==> src/rtl/banked_sram_pkg.sv <==
// Shared types and helpers for the banked burst SRAM: FSM state encoding,
// address-width derivation and the parity function used when parity is built in.
package banked_sram_pkg;

    typedef enum logic [1:0] {
        IDLE  = 2'd0,
        WRITE = 2'd1,
        READ  = 2'd2,
        DRAIN = 2'd3
    } state_e;

    function automatic int unsigned addr_w(input int unsigned bank_w, input int unsigned lo_w);
        return bank_w + lo_w;
    endfunction

    // Even parity over a zero-extended word; callers cast their data to 64 bits.
    function automatic logic even_parity(input logic [63:0] d);
        return ^d;
    endfunction

endpackage

==> src/rtl/sram_array.sv <==
// Single-port synchronous storage array with registered read data.
// Kept separate so a hard macro can drop in without touching the control logic.
module sram_array #(
    parameter int unsigned WIDTH  = 8,
    parameter int unsigned ADDR_W = 9
) (
    input  logic              clk,
    input  logic              rst,
    input  logic              en,
    input  logic              we,
    input  logic [ADDR_W-1:0] addr,
    input  logic [WIDTH-1:0]  wdata,
    output logic [WIDTH-1:0]  rdata
);

    localparam int unsigned DEPTH = 1 << ADDR_W;

    logic [WIDTH-1:0] mem [DEPTH];
    logic [WIDTH-1:0] rdata_q;
    logic [WIDTH-1:0] rdata_d;

    // Read port holds its last value between reads so a stalled beat stays stable.
    always_comb begin
        rdata_d = rdata_q;
        if (en && !we) begin
            rdata_d = mem[addr];
        end
    end

    always_ff @(posedge clk) begin
        if (rst) begin
            rdata_q <= '0;
        end else begin
            rdata_q <= rdata_d;
        end
    end

    // Contents are deliberately not reset.
    always_ff @(posedge clk) begin
        if (en && we) begin
            mem[addr] <= wdata;
        end
    end

    assign rdata = rdata_q;

endmodule

==> src/rtl/banked_sram_burst.sv <==
// Banked single-port SRAM with a valid/ready command channel and burst streams.
// Optional parity storage and checking is built in when BANKED_SRAM_PARITY_EN is defined.
module banked_sram_burst
    import banked_sram_pkg::*;
#(
    parameter int unsigned DATA_W = 8,
    parameter int unsigned LO_W   = 6,
    parameter int unsigned BANK_W = 3,
    parameter int unsigned LEN_W  = 6
) (
    input  logic              clk,
    input  logic              rst,
    input  logic              cmd_valid,
    output logic              cmd_ready,
    input  logic              cmd_we,
    input  logic              cmd_bank_sel,
    input  logic [BANK_W-1:0] cmd_bank,
    input  logic [LO_W-1:0]   cmd_addr,
    input  logic [LEN_W-1:0]  cmd_len,
    input  logic              wr_valid,
    output logic              wr_ready,
    input  logic [DATA_W-1:0] wr_data,
    output logic              rd_valid,
    input  logic              rd_ready,
    output logic [DATA_W-1:0] rd_data,
    output logic [BANK_W-1:0] bank_q,
`ifdef BANKED_SRAM_PARITY_EN
    input  logic              err_inj,
    output logic              rd_perr,
`endif
    output logic              busy
);

    localparam int unsigned ADDR_W = addr_w(BANK_W, LO_W);
`ifdef BANKED_SRAM_PARITY_EN
    localparam int unsigned MEM_W = DATA_W + 1;
`else
    localparam int unsigned MEM_W = DATA_W;
`endif

    state_e              state_q, state_d;
    logic [BANK_W-1:0]   bank_d;
    logic [ADDR_W-1:0]   ptr_q, ptr_d, ptr_inc;
    logic [LEN_W-1:0]    rem_q, rem_d;
    logic                rd_valid_q, rd_valid_d;
    logic [BANK_W-1:0]   cmd_bank_eff;
    logic                mem_en, mem_we;
    logic [MEM_W-1:0]    mem_wdata, mem_rdata;

    always_ff @(posedge clk) begin
        if (rst) begin
            state_q    <= IDLE;
            bank_q     <= '0;
            ptr_q      <= '0;
            rem_q      <= '0;
            rd_valid_q <= 1'b0;
        end else begin
            state_q    <= state_d;
            bank_q     <= bank_d;
            ptr_q      <= ptr_d;
            rem_q      <= rem_d;
            rd_valid_q <= rd_valid_d;
        end
    end

    // Offset wraps inside the bank; the bank bits never change mid-burst.
    assign ptr_inc      = {ptr_q[ADDR_W-1:LO_W], ptr_q[LO_W-1:0] + LO_W'(1)};
    assign cmd_bank_eff = cmd_bank_sel ? cmd_bank : bank_q;

    always_comb begin
        state_d    = state_q;
        bank_d     = bank_q;
        ptr_d      = ptr_q;
        rem_d      = rem_q;
        rd_valid_d = rd_valid_q;
        mem_en     = 1'b0;
        mem_we     = 1'b0;
        unique case (state_q)
            IDLE: begin
                if (cmd_valid) begin
                    if (cmd_bank_sel) begin
                        bank_d = cmd_bank;
                    end
                    ptr_d   = {cmd_bank_eff, cmd_addr};
                    rem_d   = cmd_len;
                    state_d = cmd_we ? WRITE : READ;
                end
            end
            WRITE: begin
                if (wr_valid) begin
                    mem_en = 1'b1;
                    mem_we = 1'b1;
                    ptr_d  = ptr_inc;
                    if (rem_q == '0) begin
                        state_d = IDLE;
                    end else begin
                        rem_d = rem_q - LEN_W'(1);
                    end
                end
            end
            READ: begin
                // Issue only when the output register is free or being drained this cycle.
                if (!rd_valid_q || rd_ready) begin
                    mem_en     = 1'b1;
                    rd_valid_d = 1'b1;
                    ptr_d      = ptr_inc;
                    if (rem_q == '0) begin
                        state_d = DRAIN;
                    end else begin
                        rem_d = rem_q - LEN_W'(1);
                    end
                end
            end
            DRAIN: begin
                if (rd_ready) begin
                    rd_valid_d = 1'b0;
                    state_d    = IDLE;
                end
            end
            default: state_d = IDLE;
        endcase
    end

`ifdef BANKED_SRAM_PARITY_EN
    assign mem_wdata = {even_parity(64'(wr_data)) ^ err_inj, wr_data};
    assign rd_perr   = ^mem_rdata;
`else
    assign mem_wdata = wr_data;
`endif

    sram_array #(
        .WIDTH  (MEM_W),
        .ADDR_W (ADDR_W)
    ) u_array (
        .clk   (clk),
        .rst   (rst),
        .en    (mem_en && !rst),
        .we    (mem_we),
        .addr  (ptr_q),
        .wdata (mem_wdata),
        .rdata (mem_rdata)
    );

    assign rd_data   = mem_rdata[DATA_W-1:0];
    assign rd_valid  = rd_valid_q;
    assign cmd_ready = (state_q == IDLE) && !rst;
    assign wr_ready  = (state_q == WRITE) && !rst;
    assign busy      = (state_q != IDLE) && !rst;

endmodule

==> config.mk <==
export PLATFORM = ihp-sg13g2
export DESIGN_NAME = banked_sram_burst
export DESIGN_NICKNAME = d
export VERILOG_FILES = /design/src/rtl/banked_sram_pkg.sv /design/src/rtl/sram_array.sv /design/src/rtl/banked_sram_burst.sv
export SDC_FILE = /design/constraint.sdc
export NUM_CORES = 2
export LEC_CHECK = 0
export BUFFER_PORTS_ARGS = -buffer_cell sg13g2_buf_2
export CAP_MARGIN = 20
export CORE_UTILIZATION = 50
export DETAILED_ROUTE_END_ITERATION = 10
export HOLD_SLACK_MARGIN = 0.03
export PLACE_DENSITY_LB_ADDON = 0.3
export REMOVE_ABC_BUFFERS = 1
export SKIP_CTS_REPAIR_TIMING = 1
export SLEW_MARGIN = 15
export SYNTH_ARGS = -nofsm -noshare
export SYNTH_HDL_FRONTEND = slang
export SYNTH_SLANG_ARGS = --single-unit
==> constraint.sdc <==
create_clock -name clk -period 2.43 [get_ports clk]
set_clock_uncertainty 0.15 [all_clocks]
set_input_delay 0.3645 -clock clk [delete_from_list [all_inputs] [get_ports clk]]
set_output_delay 0.3645 -clock clk [all_outputs]
set_load 0.03 [all_outputs]
==> flow_metrics.env <==
export IMPL_worst_setup_path_end_kind="flip-flop"
export IMPL_cts_clock_pin_slew_for_the_worst_setup_and_hold_paths_ps=30
export IMPL_timing_final_setup_violations=8
export IMPL_power_density_cell_area_nw_per_um2=438.3
export IMPL_core_region_area_um2=713300
export IMPL_power_static_leakage_nw=20750
export IMPL_sequential_cell_area_um2=202100
export IMPL_die_height_um=881.7
export IMPL_maximum_count_of_clock_buffers_along_a_single_path=5
export IMPL_finalMaxSlewViolations=0
export IMPL_wl_per_cell_um=46.95
export IMPL_synth_top_cell_area_share=0.5638
export IMPL_die_area_um2=777400
export IMPL_worst_setup_path_start_kind="flip-flop"
export IMPL_cts_made_buffers=713
export IMPL_globalplace_congestion=0.6280
export IMPL_switching_power_mw=37.19
export IMPL_finalNonFillerCells=19281
export IMPL_largest_net_degree_at_the_start_of_global_routing=17
export IMPL_chipWidth_um=881.7
export IMPL_swShare=0.1940
export IMPL_drt_pre_antenna_iters=5
export IMPL_seq_area_frac_synth=0.5638
export IMPL_drive_above_1_share=0.1330
export IMPL_vdd_ir_drop_worst_mv=11.12
export IMPL_antenna_found_initial=21
export IMPL_cts_tree="done"
export IMPL_crit_path_top_delay_cell="nand4_1"
export IMPL_max_slew_margin=0.7040
export IMPL_dr_total_vias=124260
export IMPL_cts_sinks=4125
export IMPL_synth_cell_type_count=39
export IMPL_drt_iter0_drc=9584
export IMPL_worstMarginPinSlew_ps=742.1
export IMPL_power_combinational_fraction=0.175
export IMPL_seq_power_share=0.488
export IMPL_first_global_vias=129091
export IMPL_port_buffer_count=44
export IMPL_postLayoutCoreUtil=0.6131
export IMPL_ys_dominant_reg_cell="dfrbpq_1"
export IMPL_crit_share_post_route=1.225
export IMPL_drv_cap=0
export IMPL_synth_top_area_cell="dfrbpq_1"
export IMPL_period_minus_slack_ps=2977
export IMPL_crit_required_ps=2700
export IMPL_total_power_after_layout_mw=191.7
export IMPL_area_growth_pct=22.02
export IMPL_post_synth_most_frequent_cells="mux2_1 (4270), dfrbpq_1 (4125), mux4_1 (1000)"
export IMPL_critical_path_peak_fanout=8
export IMPL_drt_vias_per_instance=6.445
export IMPL_violations="fanout limit, setup timing"
export IMPL_cts_htree_levels=7
export IMPL_top_level_ports=45
export IMPL_drc_errors=0
export IMPL_achievable_frequency_ghz=0.3359
export IMPL_outcome="finished, violations left"
export IMPL_routed_wl_mm=905.3
export IMPL_number_of_tap_cells_inserted=0
export IMPL_grt_pass1_wl_mm=1229
export IMPL_final_antenna_net_count=0
export IMPL_worst_path_most_repeated_cell="buf_16"
export IMPL_grt_overflow_total=0
export IMPL_insertion_delay_ps=580
export IMPL_ys_seq_elements=4125
export IMPL_yosys_top_cells_area="dfrbpq_1 (56%), mux2_1 (22%), mux4_1 (11%)"
export IMPL_p_int_mw=154.5
export IMPL_dpl_hpwl_mm=708.9
export IMPL_clock_root_buffer="buf_16"
export IMPL_critical_path_max_stage_delay_ps=600
export IMPL_global_route_usage_total=0.1455
export IMPL_syn_inst=12939
export IMPL_rsz0062_at_grt="yes"
export IMPL_drv_fanout=4
export IMPL_multi_input_comb_area_um2=133500
export IMPL_worst_hold_slack_ps=160.4
export IMPL_pwr_share_clk=0.337
export IMPL_worstHoldPathType="flip-flop to flip-flop"
export IMPL_filler_cell_count=32380
export IMPL_synth_most_common_cell="mux2_1"
export IMPL_crit_path_cell_trace="buf_16, buf_16, buf_16, buf_8, mux4_1, and2_1, a21oi_2, o21ai_1, buf_8, nand4_1, buf_4, nor3_2, nor3_2, a221oi_1"
export IMPL_fp_row_count=223
export IMPL_initial_utilization=0.5025
export IMPL_synth_warning_count=1
export IMPL_critical_path_class="flip-flop to flip-flop"
export IMPL_mappedNetlistArea_um2=358400
export IMPL_arrival_time_at_the_worst_endpoint_ps=3240
export IMPL_worst_slack_ps=-547.0
export IMPL_placedCellCount=18486
export IMPL_nNetsFinal=19301
export IMPL_timing_hold_violations_final=0
export IMPL_synth_avg_cell_area_um2=27.70
worst max-delay path: cells and delay by family, from the launching register on:
family / cells / cell delay, ps
flip-flops: 1 / 210
buffers and inverters: 6 / 760
multiplexers: 1 / 200
AO/OA/AOI/OAI: 3 / 610
AND/OR/NAND/NOR: 4 / 890
registers in the layout (all words and copies together), names as in the netlist:
signal	count
rem_q	6
u_array.rdata	8
ptr_q	9
state_q	2
rd_valid	1
bank_q	3
u_array.mem	4096
layout make-up:
type	instances	share of cell area
sequential	4125	0.4621
inverter	19	0.0002572
antenna	7	0.00008712
multi-input combinational	7196	0.3052
clock buffer	718	0.07442
timing repair buffer	3091	0.08955
tie	4125	0.06845
per-layer routing:
metal	vias up	track usage	routed length, µm
Metal1	60294	-	-
Metal2	59448	0.3254	428200
Metal3	4135	0.2415	409300
Metal4	383	0.01711	56010
Metal5	-	0.005093	11700
stage by stage:
stage	cell area [µm²]	setup WS [ps]	setup TNS, ps
finish	437400	-547.0	-2500
global route	437300	-549.4	-2962
CTS	435700	-1422	-81360
detailed placement	403100	-1406	-78360
global placement	403100	-885.3	-53040
floorplan	365500	-28450	-
power groups by stage:
stage	clock network [mW]	logic, mW	registers (mW)
floorplan	0	21.6	94.8
global placement	0	32.4	94.3
detailed placement	0	32.5	94.3
CTS	64.4	32.6	93.6
global route	66.9	34.5	93.6
finish	64.6	33.5	93.6
cells by family (layout without fill, tap and decap cells):
kind of cell              Yosys count  count (layout)  share of synthesized area
muxes                            5270            5270                     0.3225
other                               1            4132                 0.00002025
buffers and inverters            1617            3828                    0.06413
DFF                              4125            4125                     0.5638
xor gates and xnor gates            2               2                 0.00008099
and+or+nand+nor                  1342            1342                    0.03220
AOI/OAI and AO/OA                 582             582                    0.01731
final timing paths:
kind / end / from / cells past startpoint / slack, ps
min: rem_q[3] / rem_q[3] / 2 / 160
min reg2reg: rem_q[3] / rem_q[3] / 2 / 160
max reg2reg: u_array.rdata[2] / ptr_q[1] / 14 / -550
max: u_array.rdata[2] / ptr_q[1] / 14 / -550
placed cells by master (no fill, tap or decap), types with 8 or more instances in the layout:
cell type      count
nand3_1          136
nand2b_1         140
nor2_2            12
nand4_1           67
nand2_2           19
mux2_1          4264
nor4_1             9
tiehi           4125
nor4_2             8
o21ai_1          156
nor2b_1           26
or2_1             11
nor3_2            27
nand2_1          512
nor3_1            40
dlygate4sd3_1     40
inv_1             16
nor2_1           206
and4_1            19
mux4_1          1000
buf_8            604
buf_4            469
buf_2            626
buf_1           1301
and2_1            65
a221oi_1          80
buf_16           769
and3_1            16
dfrbpq_1        4122
a21oi_1           85
a21o_1            17
a22oi_1          241
Note: power is estimated with default switching activity, not from simulation.
